[src/rtl/logic_fn_sweeper.sv]
// logic_fn_sweeper: sequences a 5-in/4-out combinational function unit.
// Mode 0 sweeps all 32 input vectors and counts the on-set of each output.
// Mode 1 applies one vector and captures the four outputs.
// Each vector is held SETTLE cycles (legal 1..15) before it is sampled.
module logic_fn_sweeper #(
  parameter int SETTLE = 2
) (
  input  logic       clk,
  input  logic       rst_n,
  input  logic       start,
  input  logic       mode,
  input  logic [4:0] vec_in,
  input  logic       hold,
  input  logic       abort,
  output logic [4:0] fu_in,
  input  logic [3:0] fu_out,
  output logic       busy,
  output logic       done,
  output logic       aborted,
  output logic [3:0] result,
  output logic [5:0] cnt_f1,
  output logic [5:0] cnt_f2,
  output logic [5:0] cnt_f3,
  output logic [5:0] cnt_f4
);

  typedef enum logic [1:0] {
    ST_IDLE  = 2'd0,
    ST_APPLY = 2'd1,
    ST_DONE  = 2'd2
  } state_t;

  // Settle counter runs SETTLE-1 down to 0; the capture happens on the zero cycle.
  localparam logic [3:0] SETTLE_LOAD = 4'(SETTLE - 1);

  state_t     r_state;
  state_t     w_state_next;
  logic [3:0] r_settle;
  logic [4:0] r_index;
  logic       r_mode;
  logic [4:0] r_fu_in;
  logic [3:0] r_result;
  logic       r_aborted;
  logic [5:0] w_cnt [4];

  logic w_start_op;
  logic w_abort_op;
  logic w_tick;
  logic w_capture;
  logic w_last;

  assign w_last = (r_index == 5'd31);

  // State register.
  always_ff @(posedge clk or negedge rst_n) begin
    if (!rst_n) r_state <= ST_IDLE;
    else        r_state <= w_state_next;
  end

  // Next-state and per-cycle action decode; abort outranks hold and capture.
  always_comb begin
    w_state_next = r_state;
    w_start_op   = 1'b0;
    w_abort_op   = 1'b0;
    w_tick       = 1'b0;
    w_capture    = 1'b0;
    case (r_state)
      ST_IDLE: begin
        if (start) begin
          w_start_op   = 1'b1;
          w_state_next = ST_APPLY;
        end
      end
      ST_APPLY: begin
        if (abort) begin
          w_abort_op   = 1'b1;
          w_state_next = ST_IDLE;
        end else if (!hold) begin
          if (r_settle != 4'd0) begin
            w_tick = 1'b1;
          end else begin
            w_capture = 1'b1;
            if (r_mode || w_last) w_state_next = ST_DONE;
          end
        end
      end
      ST_DONE:  w_state_next = ST_IDLE;
      default:  w_state_next = ST_IDLE;
    endcase
  end

  // Vector sequencing, settle timing, query capture and abort pulse.
  always_ff @(posedge clk or negedge rst_n) begin
    if (!rst_n) begin
      r_settle  <= '0;
      r_index   <= '0;
      r_mode    <= 1'b0;
      r_fu_in   <= '0;
      r_result  <= '0;
      r_aborted <= 1'b0;
    end else begin
      r_aborted <= w_abort_op;
      if (w_start_op) begin
        r_mode   <= mode;
        r_settle <= SETTLE_LOAD;
        if (!mode) begin
          r_index <= '0;
          r_fu_in <= '0;
        end else begin
          r_fu_in <= vec_in;
        end
      end else if (w_tick) begin
        r_settle <= r_settle - 4'd1;
      end else if (w_capture) begin
        if (r_mode) begin
          r_result <= fu_out;
        end else if (!w_last) begin
          r_index  <= r_index + 5'd1;
          r_fu_in  <= r_index + 5'd1;
          r_settle <= SETTLE_LOAD;
        end
      end
    end
  end

  // One on-set counter per function output; fu_out bit 3 is F1.
  genvar gi;
  generate
    for (gi = 0; gi < 4; gi++) begin : g_cnt
      logic [5:0] r_cnt;
      // Cleared by a sweep start, bumped on each sweep capture with F=1.
      always_ff @(posedge clk or negedge rst_n) begin
        if (!rst_n)                                 r_cnt <= '0;
        else if (w_start_op && !mode)               r_cnt <= '0;
        else if (w_capture && !r_mode && fu_out[3-gi]) r_cnt <= r_cnt + 6'd1;
      end
      assign w_cnt[gi] = r_cnt;
    end
  endgenerate

  assign fu_in   = r_fu_in;
  assign busy    = (r_state == ST_APPLY);
  assign done    = (r_state == ST_DONE);
  assign aborted = r_aborted;
  assign result  = r_result;
  assign cnt_f1  = w_cnt[0];
  assign cnt_f2  = w_cnt[1];
  assign cnt_f3  = w_cnt[2];
  assign cnt_f4  = w_cnt[3];

endmodule

[config.mk]
export PLATFORM = ihp-sg13g2
export DESIGN_NAME = logic_fn_sweeper
export DESIGN_NICKNAME = d
export VERILOG_FILES = /design/src/rtl/logic_fn_sweeper.sv
export SDC_FILE = /design/constraint.sdc
export NUM_CORES = 1
export LEC_CHECK = 0
export ABC_AREA = 1
export ABC_CLOCK_PERIOD_IN_PS = 1210
export BUFFER_PORTS_ARGS = -buffer_cell sg13g2_buf_2
export CAP_MARGIN = 10
export CORE_UTILIZATION = 40
export DETAILED_ROUTE_END_ITERATION = 8
export GPL_ROUTABILITY_DRIVEN = 1
export PLACE_DENSITY = 0.6
export SETUP_SLACK_MARGIN = 0.05
export SYNTH_ARGS = -nofsm -noshare
export SYNTH_HDL_FRONTEND = slang
export SYNTH_SLANG_ARGS = --single-unit
[constraint.sdc]
create_clock -name clk -period 1.21 [get_ports clk]
set_input_delay 0.242 -clock clk [delete_from_list [all_inputs] [get_ports clk]]
set_output_delay 0.242 -clock clk [all_outputs]
set_load 0.01 [all_outputs]
==> Flow_metrics.wiki, run 1 <==
{| class="wikitable"
! Metric !! Value
|-
| Status || finished clean
|-
| Arr. time, crit path || 1.26 ns
|-
| Number of buffers between clock root and the deepest sink || 2
|-
| CTS tree || done
|-
| RSZ-0062 raised after global routing || true
|-
| Proportion of netlist area held by the largest area contributor || 54.0%
|-
| Number of design rule violations left after detail routing || 0
|-
| Overall power after layout || 3.78 mW
|-
| Fraction of final layout cells sized beyond drive strength 1 || 26.0%
|-
| Critical path cell sequence || nor2_2 > nand3_1 > nor2_2 > nand3_1 > buf_4 > buf_2 > o21ai_1 > nor2_1
|-
| Sinks on Clock Net || 46
|-
| Largest net degree at the start of global routing || 9
|-
| GR Util Metal2 || 14.2%
|-
| Total count of hold-check failures in the final report || 0
|-
| Number of synthesized register bits || 46
|-
| CP max stage cell || sg13g2_dfrbpq_2
|-
| Synth Area per Inst || 15.2 um^2
|-
| Diode insertion count for antenna repair || 0
|-
| Nature of the critical path startpoint || register
|-
| Gp weighted congestion || 0.501
|-
| Critical path class || register to register
|-
| Growth of design area from synthesis to finish || 22.6%
|-
| Max rail drop VDD || 0.00940 V
|-
| Busiest layer in global routing || Metal2
|-
| Vias in the first global route || 2071
|-
| Net count after synthesis || 289
|-
| Final nets || 384
|-
| Count of pins over their slew limit || 0
|-
| Initial antenna violation count || 0
|-
| Synth area leader || sg13g2_dfrbpq_1
|-
| Mapped Cells || 274
|-
| Chip Width || 137 um
|-
| Most used cells in the layout excluding fill and tap cells || sg13g2_buf_2 (56), sg13g2_dfrbpq_1 (43), sg13g2_inv_1 (38)
|-
| Routed length per placed instance || 21.1 um
|-
| Static Leakage || 322 nW
|-
| Max capacitance violation total || 0
|-
| Number of buffers inserted for hold repair after clock tree synthesis || 0
|-
| Final number of setup-violating endpoints || 0
|-
| Cell area after synthesis || 4170 um^2
|-
| Total die area || 18800 um^2
|-
| Clk slew on worst S/H paths || 0.05 ns
|-
| Leading cell types by total area after synthesis || sg13g2_dfrbpq_1 (54%), sg13g2_nand2_1 (6.6%), sg13g2_o21ai_1 (6.5%), sg13g2_nor2_1 (6.1%), sg13g2_nand3_1 (5.0%)
|-
| DP Wirelength || 6.10 mm
|-
| Clock insertion delay at the later pin of the skew report || 0.23 ns
|-
| Starting Density || 41.7%
|-
| Remaining max-slew budget at the tightest pin || 90.3%
|-
| Antenna violation net count after detailed routing || 0
|-
| Total via count after detailed routing || 1987
|-
| Global Route Usage Sum || 5.74%
|-
| Commonest non-fill, non-tap cell in the layout || sg13g2_buf_2
|-
| Cell Pwr Density || 738 nW/um^2
|-
| Critical Path End Type || register
|-
| Largest fanout on the critical path || 5
|-
| Core area || 10000 um^2
|-
| Total gr overflow || 0
|-
| Number of well taps || 0
|-
| Clk root buf || sg13g2_buf_4
|-
| Final design area excluding fillers || 5120 um^2
|-
| Synth cell types || 25
|-
| Ports || 51
|-
| CP max stage delay || 0.20 ns
|-
| Number of placement rows || 26
|-
| Port-buffer cells || 50
|-
| Min-delay worst type || primary input to register
|-
| Fill cells || 622
|-
| Warnings, synthesis || 1
|-
| GRT Metal3 Usage || 9.33%
|-
| Fraction of the cycle the final worst path needs || 94.3%
|-
| H-tree depth reported by CTS || 3
|-
| 1st-pass router iterations || 4
|-
| Sequential fraction of the synthesis area || 54.0%
|-
| Cell area reported after detailed placement || 4840 um^2
|-
| Aggregate routed wire length || 7.77 mm
|-
| Fmax || 876 MHz
|-
| Global-route wire length before repair || 12.3 mm
|-
| Die Height || 137 um
|-
| First DRT Iteration DRCs || 144
|-
| TritonCTS Buffers || 9
|-
| Required time at the endpoint of the critical path || 1.33 ns
|-
| Minimum period implied by the final worst setup slack || 1.14 ns
|-
| Post-layout utilization of the core || 51.2%
|-
| Slew of the pin with the lowest slew margin || 0.243 ns
|-
| Number of max-fanout violations in the final report || 0
|-
| Via density per instance || 5.38
|-
| Metal4 track utilization from global routing || 0%
|-
| Worst-case clock skew || 0.00579 ns
|}
[power by group]
part | switching [mW] | total (mW) | internal, mW
logic | 0.367 | 0.668 | 0.302
clock network | 0.334 | 0.613 | 0.278
registers | 0.107 | 2.50 | 2.39
[sequential cells by signal (all words and copies together), names as in the netlist, 2 cells and up]
| register | cells |
|---|---|
| r_index | 5 |
| cnt_f2 | 6 |
| r_state | 2 |
| fu_in | 5 |
| cnt_f3 | 6 |
| r_settle | 4 |
| result | 4 |
| cnt_f1 | 6 |
| cnt_f4 | 6 |
[synth_stat cells]
cell	n
sg13g2_a21o_1	2
sg13g2_a21oi_1	12
sg13g2_and2_1	1
sg13g2_buf_1	2
sg13g2_buf_2	1
sg13g2_buf_8	1
sg13g2_dfrbpq_1	46
sg13g2_inv_1	38
sg13g2_inv_2	3
sg13g2_inv_4	1
sg13g2_mux2_1	3
sg13g2_nand2_1	38
sg13g2_nand2_2	2
sg13g2_nand2b_1	2
sg13g2_nand3_1	23
sg13g2_nand3b_1	1
sg13g2_nand4_1	2
sg13g2_nor2_1	35
sg13g2_nor2_2	2
sg13g2_nor2b_1	5
sg13g2_nor2b_2	3
sg13g2_nor3_1	10
sg13g2_nor4_1	1
sg13g2_o21ai_1	30
sg13g2_xnor2_1	10
[metrics by stage]
stage | std cells | setup TNS (ns) | setup slack (ns) | hold WS [ns]
2_1_floorplan | 274 | 0 | 0.106 | 0.249
3_3_place_gp | 350 | -0.290 | -0.0524 | 0.263
3_5_place_dp | 350 | -0.469 | -0.0694 | 0.266
4_1_cts | 364 | 0 | 0.0735 | 0.196
5_1_grt | 369 | -0.000150 | -0.000150 | 0.188
6_report | 369 | 0 | 0.0687 | 0.206
[path summary, 6_finish.rpt]
kind / start / to / slack (ns) / cells after the start
setup / recovery: r_settle[0] / cnt_f2[4] / 0.07 / 8
hold / removal: fu_out[3] / result[3] / 0.21 / 3
setup reg to reg: r_settle[0] / cnt_f2[4] / 0.07 / 8
hold reg to reg: r_settle[3] / r_settle[3] / 0.28 / 2
max in group asynchronous: rst_n / result[2] / 0.62 / 3
min in group asynchronous: rst_n / r_index[0] / 0.26 / 1
[what timing repair did]
| item | 4_1_cts | 5_1_grt |
|---|---|---|
| endpoints found under the setup margin | 12 | 38 |
| pin swaps | 2 | 8 |
| cloned | 0 | 0 |
| resized for setup | 2 | 18 |
| setup buffers | 3 | 5 |
[worst max-delay path: cells and delay by family, from the launching register on]
family | cells | cell delay [ns]
simple gates | 5 | 0.51
buf+inv | 2 | 0.21
flops | 1 | 0.20
compound gates | 1 | 0.10
[final cells by class]
class,count,area [um^2],area share (%)
sequential,46,2260,44.1
timing repair buffer,88,784,15.3
clock inverter,2,10.9,0.213
clock buffer,9,131,2.55
multi-input combinational,182,1680,32.8
inverter,42,254,4.96
[cell families (layout without fill, tap and decap cells)]
family / after synthesis / after routing / synth area share, %
xor+xnor: 10 / 10 / 3.48
compound gates: 44 / 44 / 9.73
buf+inv: 46 / 141 / 6.87
flops: 46 / 46 / 54.0
simple gates: 125 / 125 / 24.6
mux: 3 / 3 / 1.30
[routing by layer]
metal	wire length, um	part of all wire, %
Metal2	4220	54
Metal3	3480	45
Metal4	64	0.82
Metal5	0	0
Power figures use the tool's default switching activity.
==> run 2: changes to the inputs <==
--- a/config.mk
+++ b/config.mk
@@ -6,7 +6,7 @@
 export NUM_CORES = 1
 export LEC_CHECK = 0
 export ABC_AREA = 1
-export ABC_CLOCK_PERIOD_IN_PS = 1210
+export ABC_CLOCK_PERIOD_IN_PS = 1200
 export BUFFER_PORTS_ARGS = -buffer_cell sg13g2_buf_2
 export CAP_MARGIN = 10
 export CORE_UTILIZATION = 40
==> constraint.sdc (replaced) <==
create_clock -name clk -period 1.2 [get_ports clk]
set_input_delay 0.18 -clock clk [delete_from_list [all_inputs] [get_ports clk]]
set_output_delay 0.18 -clock clk [all_outputs]
set_load 0.01 [all_outputs]
==> Flow_metrics.wiki, run 2 (synthesis gave the netlist of run 1 again) <==
{| class="wikitable"
! Metric !! Value
|-
| Fraction of the cycle the final worst path needs || 93.1% (-1.3 points)
|-
| Fraction of power spent switching nets || 21.3% (-0.079 points)
|-
| Number of buffers between clock root and the deepest sink || 2 (unchanged)
|-
| Most used cells in the layout excluding fill and tap cells || sg13g2_buf_2 (56), sg13g2_dfrbpq_1 (42), sg13g2_inv_1 (37)
|-
| Initial antenna violation count || 0 (unchanged)
|-
| R2r setup slk || 0.08 ns (about the same)
|-
| Final number of setup-violating endpoints || 0 (unchanged)
|-
| Worst-case clock skew || 0.00261 ns (-0.00317 ns)
|-
| Port-buffer cells || 50 (unchanged)
|-
| Max capacitance violation total || 0 (unchanged)
|-
| Routed length per placed instance || 20.7 um (-1.9%)
|-
| Metal3 layer wire length in the routed design || 3.46 mm (-0.66%)
|-
| First DRT Iteration DRCs || 172 (+19%)
|-
| Global-route wire length before repair || 12.2 mm (-1.0%)
|-
| Min-delay worst type || primary input to register
|-
| Clk root buf || sg13g2_buf_4
|-
| Comb pwr share || 18.1% (+0.4 points)
|-
| Clk slew on worst S/H paths || 0.05 ns (about the same)
|-
| Die Height || 137 um (unchanged)
|-
| Length in cells of the worst reg-to-reg path || 9 (+1)
|-
| Largest fanout on the critical path || 6 (+1)
|-
| Slew of the pin with the lowest slew margin || 0.242 ns (-0.00125 ns)
|-
| Total count of hold-check failures in the final report || 0 (unchanged)
|-
| Largest net degree at the start of global routing || 9 (unchanged)
|-
| 1st-pass router iterations || 4 (unchanged)
|-
| Total die area || 18800 um^2 (unchanged)
|-
| Clock power share || 16.0% (-0.2 points)
|-
| Total via count after detailed routing || 1991 (+0.20%)
|-
| Growth of design area from synthesis to finish || 23.5%
|-
| Fill cells || 602 (-3.2%)
|-
| Total gr overflow || 0 (unchanged)
|-
| Commonest non-fill, non-tap cell in the layout || sg13g2_buf_2
|-
| Cell Pwr Density || 740 nW/um^2 (+0.26%)
|-
| TritonCTS Buffers || 9 (unchanged)
|-
| Routed wire length on Metal4 || 172 um (+170%)
|-
| Post-Place Worst Slack || -0.0239 ns (+0.0455 ns)
|-
| Critical Path End Type || register
|-
| Antenna violation net count after detailed routing || 0 (unchanged)
|-
| Status || finished clean
|-
| Count of pins over their slew limit || 0 (unchanged)
|-
| DP Wirelength || 5.92 mm (-2.9%)
|-
| Final hold slack || 0.0925 ns (-0.114 ns)
|-
| Final nets || 383 (-0.26%)
|-
| Aggregate routed wire length || 7.60 mm (-2.1%)
|-
| Max rail drop VDD || 0.00567 V (-40%)
|-
| Critical path class || register to register
|-
| Static Leakage || 326 nW (+1.3%)
|-
| Number of design rule violations left after detail routing || 0 (unchanged)
|-
| Net switching power figure || 0.813 mW (+0.60%)
|-
| Via density per instance || 5.41 (+0.47%)
|-
| Chip Width || 137 um (unchanged)
|-
| Core area || 10000 um^2 (unchanged)
|-
| Number of max-fanout violations in the final report || 0 (unchanged)
|-
| Nature of the critical path startpoint || register
|-
| Worst Slack Setup Final || 0.0834 ns (+0.0147 ns)
|-
| Sequential cell fraction of total power || 65.9% (-0.2 points)
|-
| H-tree depth reported by CTS || 3 (unchanged)
|-
| Vias in the first global route || 1997 (-3.6%)
|-
| Diode insertion count for antenna repair || 0 (unchanged)
|-
| Number of well taps || 0 (unchanged)
|-
| Fmax || 896 MHz (+2.2%)
|-
| Cell-internal power || 3.00 mW (+1.1%)
|-
| Global Route Usage Sum || 5.68% (-0.058 points)
|-
| RSZ-0062 raised after global routing || true
|-
| Fraction of final layout cells sized beyond drive strength 1 || 28.0% (+2.0 points)
|-
| Ports || 51 (unchanged)
|-
| CTS tree || done
|-
| Sinks on Clock Net || 46 (unchanged)
|-
| Gp weighted congestion || 0.496 (-0.92%)
|-
| Required time at the endpoint of the critical path || 1.32 ns (about the same)
|-
| Arr. time, crit path || 1.24 ns (-0.02 ns)
|-
| Remaining max-slew budget at the tightest pin || 90.3% (about the same)
|-
| Cell depth of the worst min-delay path || 2 (-1)
|-
| Metal2 WL || 3.97 mm (-5.9%)
|-
| Clock insertion delay at the later pin of the skew report || 0.23 ns (about the same)
|-
| Number of placement rows || 26 (unchanged)
|-
| Minimum period implied by the final worst setup slack || 1.12 ns (-0.0247 ns)
|-
| Starting Density || 41.7% (unchanged)
|}
## run 2: cell types whose count changed in the layout (fill, tap and decap cells not counted), sizes merged
| cell | delta |
|---|---|
| buf | -1 |
## run 2: area by class of cell
cell class,count,area [um^2],area share [%]
Inverter,42,256,4.96
Sequential cell,46,2260,43.9
Multi-Input combinational cell,182,1710,33.2
Clock inverter,2,10.9,0.211
Timing Repair Buffer,87,787,15.3
Clock buffer,9,131,2.53
## run 2: worst paths after layout
path                                   from           to
min in group asynchronous             rst_n    cnt_f1[4]
worst max register to register   r_state[0]    cnt_f4[1]
worst max-delay path             r_state[0]    cnt_f4[1]
worst min register to register  r_settle[3]  r_settle[3]
worst min-delay path                  abort   r_state[1]
max in group asynchronous             rst_n    cnt_f3[4]
## run 2: metal layers
layer   track usage, %  up-vias  part of all wire (%)
Metal1               -     1107                     -
Metal2            14.0      858                    52
Metal3            9.29       26                    46
Metal4               0        0                   2.3
Metal5               0        -                     0
## run 2: what timing repair did
| item | CTS | global route |
|---|---|---|
| pin swaps | 2 | 14 |
| endpoints found under the setup margin | 32 | 39 |
| gates resized for setup | 3 | 26 |
| setup buffers | 1 | 10 |
| hold buffers | 0 | 0 |
## run 2: stage by stage
stage               cell area [um^2]  setup TNS, ns  power (mW)  cells  util [%]
finish                          5150              0        3.82    368      51.5
global route                    5150              0        4.02    368      51.5
CTS                             4960              0        3.82    358      49.6
detailed placement              4800        -0.0626        3.20    346      48.0
global placement                4800       -0.00479        3.20    346      48.0
floorplan                       4170              0        2.91    274         -
## run 2: power by group through the flow
stage          Clock (mW)  Sequential (mW)  Combinational, mW
5_1_grt             0.695             2.54              0.784
4_1_cts             0.637             2.51              0.668
3_5_place_dp            0             2.54              0.661
2_1_floorplan           0             2.54              0.369
3_3_place_gp            0             2.54              0.655
6_report            0.611             2.51              0.690
## run 2: worst max-delay path: stages, from the launching register on
cell and delay, ns:
sg13g2_dfrbpq_2 0.21, sg13g2_inv_4 0.03, sg13g2_nor3_2 0.09, sg13g2_nand2_2 0.07
sg13g2_nor2_2 0.14, sg13g2_nand3_1 0.12, sg13g2_buf_2 0.12, sg13g2_buf_8 0.09
sg13g2_o21ai_1 0.09, sg13g2_nor2_1 0.05
==> run 3: changes to the inputs <==
--- a/config.mk
+++ b/config.mk
@@ -12,7 +12,6 @@
 export CORE_UTILIZATION = 40
 export DETAILED_ROUTE_END_ITERATION = 8
 export GPL_ROUTABILITY_DRIVEN = 1
-export PLACE_DENSITY = 0.6
 export SETUP_SLACK_MARGIN = 0.05
 export SYNTH_ARGS = -nofsm -noshare
 export SYNTH_HDL_FRONTEND = slang
==> Flow_metrics.wiki, run 3 (synthesis gave the netlist of run 1 again) <==
{| class="wikitable"
! Metric !! Value
|-
| Number of design rule violations left after detail routing || 0 (unchanged)
|-
| Total via count after detailed routing || 2055 (+3.2%)
|-
| Critical path cell sequence || inv_4 > nor3_2 > nand2_2 > nor2_2 > nand3_1 > buf_4 > buf_8 > o21ai_1 > nor2_2
|-
| Kind of cell with the highest combined delay on the critical path || simple AND/OR/NAND/NOR gates
|-
| Arr. time, crit path || 1.24 ns (about the same)
|-
| Number of max-fanout violations in the final report || 0 (unchanged)
|-
| First DRT Iteration DRCs || 166 (-3.5%)
|-
| Number of well taps || 0 (unchanged)
|-
| Final number of setup-violating endpoints || 0 (unchanged)
|-
| Starting Density || 41.7% (unchanged)
|-
| Aggregate routed wire length || 8.18 mm (+7.6%)
|-
| Routed wire length on Metal4 || 200 um (+16%)
|-
| Metal2 WL || 4.51 mm (+14%)
|-
| Commonest non-fill, non-tap cell in the layout || sg13g2_buf_2
|-
| Critical path class || register to register
|-
| Post-Place Worst Slack || -0.0625 ns (-0.0386 ns)
|-
| Total count of hold-check failures in the final report || 0 (unchanged)
|-
| Metal3 layer wire length in the routed design || 3.47 mm (+0.17%)
|-
| Worst r2r dst || cnt_f3[4]
|-
| CP bufs+invs || 3 (unchanged)
|-
| Largest net degree at the start of global routing || 9 (unchanged)
|-
| Final sum of negative setup slack || 0 ns (unchanged)
|-
| H-tree depth reported by CTS || 3 (unchanged)
|-
| Die Height || 137 um (unchanged)
|-
| Chip Width || 137 um (unchanged)
|-
| 1st-pass router iterations || 4 (unchanged)
|-
| Minimum period implied by the final worst setup slack || 1.13 ns (+0.0105 ns)
|-
| Gp weighted congestion || 0.505 (+1.8%)
|-
| Cell depth of the worst setup path || 9 (unchanged)
|-
| Number of placement rows || 26 (unchanged)
|-
| Number of cells in the design after placement || 347 (+0.29%)
|-
| Cell Pwr Density || 729 nW/um^2 (-1.5%)
|-
| Worst Slack Setup Final || 0.0728 ns (-0.0105 ns)
|-
| Number of buffers between clock root and the deepest sink || 2 (unchanged)
|-
| Nature of the critical path startpoint || register
|-
| DP Wirelength || 6.09 mm (+2.8%)
|-
| TritonCTS Buffers || 9 (unchanged)
|-
| Worst setup path startpoint || r_state[0]
|-
| Total die area || 18800 um^2 (unchanged)
|-
| Total gr overflow || 0 (unchanged)
|-
| Final nets || 399 (+4.2%)
|-
| Worst setup path endpoint || cnt_f3[4]
|-
| Antenna violation net count after detailed routing || 0 (unchanged)
|-
| Remaining max-slew budget at the tightest pin || 92.5% (+2.2 points)
|-
| Vias in the first global route || 2089 (+4.6%)
|-
| Cell type with the highest occurrence count on the critical path || sg13g2_nor2_2
|-
| Core area || 10000 um^2 (unchanged)
|-
| R2R Path Start || r_state[0]
|-
| Required time at the endpoint of the critical path || 1.32 ns (about the same)
|-
| Overall power after layout || 3.84 mW (+0.54%)
|-
| Slew of the pin with the lowest slew margin || 0.187 ns (-0.0551 ns)
|-
| Largest fanout on the critical path || 6 (unchanged)
|-
| Ports || 51 (unchanged)
|-
| Worst-case clock skew || 0.00441 ns (+0.00180 ns)
|-
| Min-delay worst type || primary input to register
|-
| Most used cells in the layout excluding fill and tap cells || sg13g2_buf_2 (63), sg13g2_dfrbpq_1 (43), sg13g2_inv_1 (37)
|-
| CP max stage cell || sg13g2_dfrbpq_2
|-
| Static Leakage || 318 nW (-2.4%)
|-
| Growth of design area from synthesis to finish || 26.0%
|-
| Clk slew on worst S/H paths || 0.04 ns (about the same)
|-
| Diode insertion count for antenna repair || 0 (unchanged)
|-
| Length in cells of the worst reg-to-reg path || 9 (unchanged)
|-
| Final hold slack || 0.0893 ns (-0.00322 ns)
|-
| Clock insertion delay at the later pin of the skew report || 0.23 ns (about the same)
|-
| R2r setup slk || 0.07 ns (about the same)
|-
| Count of pins over their slew limit || 0 (unchanged)
|-
| Sinks on Clock Net || 46 (unchanged)
|-
| Critical Path End Type || register
|-
| Via density per instance || 5.35 (-1.1%)
|-
| Initial antenna violation count || 0 (unchanged)
|-
| Fraction of the cycle the final worst path needs || 93.9% (+0.88 points)
|-
| Fraction of final layout cells sized beyond drive strength 1 || 27.3% (-0.65 points)
|-
| Global Route Usage Sum || 5.98% (+0.30 points)
|-
| Global-route wire length before repair || 12.8 mm (+5.3%)
|-
| Status || finished clean
|-
| RSZ-0062 raised after global routing || true
|-
| Max rail drop VDD || 0.00840 V (+48%)
|-
| CTS tree || done
|-
| Final non-filler cell total || 384 (+4.3%)
|-
| Fmax || 887 MHz (-0.93%)
|-
| CP max stage delay || 0.20 ns (about the same)
|-
| Routed length per placed instance || 21.3 um (+3.1%)
|-
| Port-buffer cells || 50 (unchanged)
|-
| Number of buffers inserted for hold repair after clock tree synthesis || 0 (unchanged)
|-
| Max capacitance violation total || 0 (unchanged)
|-
| Clk root buf || sg13g2_buf_4
|}
## run 3: layout make-up
| type | instances | area, um^2 |
|---|---|---|
| clock buffers | 9 | 131 |
| clock inverters | 2 | 10.9 |
| fillers | 596 | 4740 |
| inverters | 42 | 256 |
| multi-input cells | 182 | 1690 |
| flip-flops and latches | 46 | 2260 |
| repair buffers | 103 | 916 |
## run 3: timing repair
| item | 4_1_cts | 5_1_grt |
|---|---|---|
| pin swaps | 5 | 14 |
| gates resized for setup | 3 | 27 |
| setup endpoints to repair | 38 | 40 |
| setup buffers | 14 | 14 |
## run 3: how the worst min path moves through the flow
stage	start	endpoint	slack, ns	cells after the start
3_3_place_gp	r_settle[3]	r_settle[3]	0.26	2
6_report	abort	r_state[1]	0.09	2
2_1_floorplan	abort	r_state[1]	0.24	1
4_1_cts	abort	r_state[1]	0.08	2
5_1_grt	abort	r_state[1]	0.07	2
3_5_place_dp	r_settle[3]	r_settle[3]	0.27	2
## run 3: through the flow
step / instance area (um^2) / utilization [%]
floorplan: 4170 / -
global placement: 4790 / 47.9
detailed placement: 4790 / 47.9
CTS: 5050 / 50.5
global route: 5260 / 52.6
finish: 5260 / 52.6
## run 3: power breakdown
part	switching, mW	total (mW)	internal [mW]
Sequential	0.108	2.52	2.41
Clock	0.328	0.608	0.280
Combinational	0.380	0.711	0.331
## run 3: per-layer routing
metal / part of all wire [%] / vias up / GRT usage, %
Metal2: 55 / 884 / 15.5
Metal5: 0 / - / 0
Metal1: - / 1135 / -
Metal3: 42 / 36 / 9.18
Metal4: 2.4 / 0 / 0.0979
## run 3: worst register-to-register path, stage by stage (launching register included)
cell and delay [ns]:
sg13g2_dfrbpq_2 0.20, sg13g2_inv_4 0.03, sg13g2_nor3_2 0.10, sg13g2_nand2_2 0.07, sg13g2_nor2_2 0.13, sg13g2_nand3_1 0.11, sg13g2_buf_4 0.11, sg13g2_buf_8 0.08
sg13g2_o21ai_1 0.11, sg13g2_nor2_2 0.06
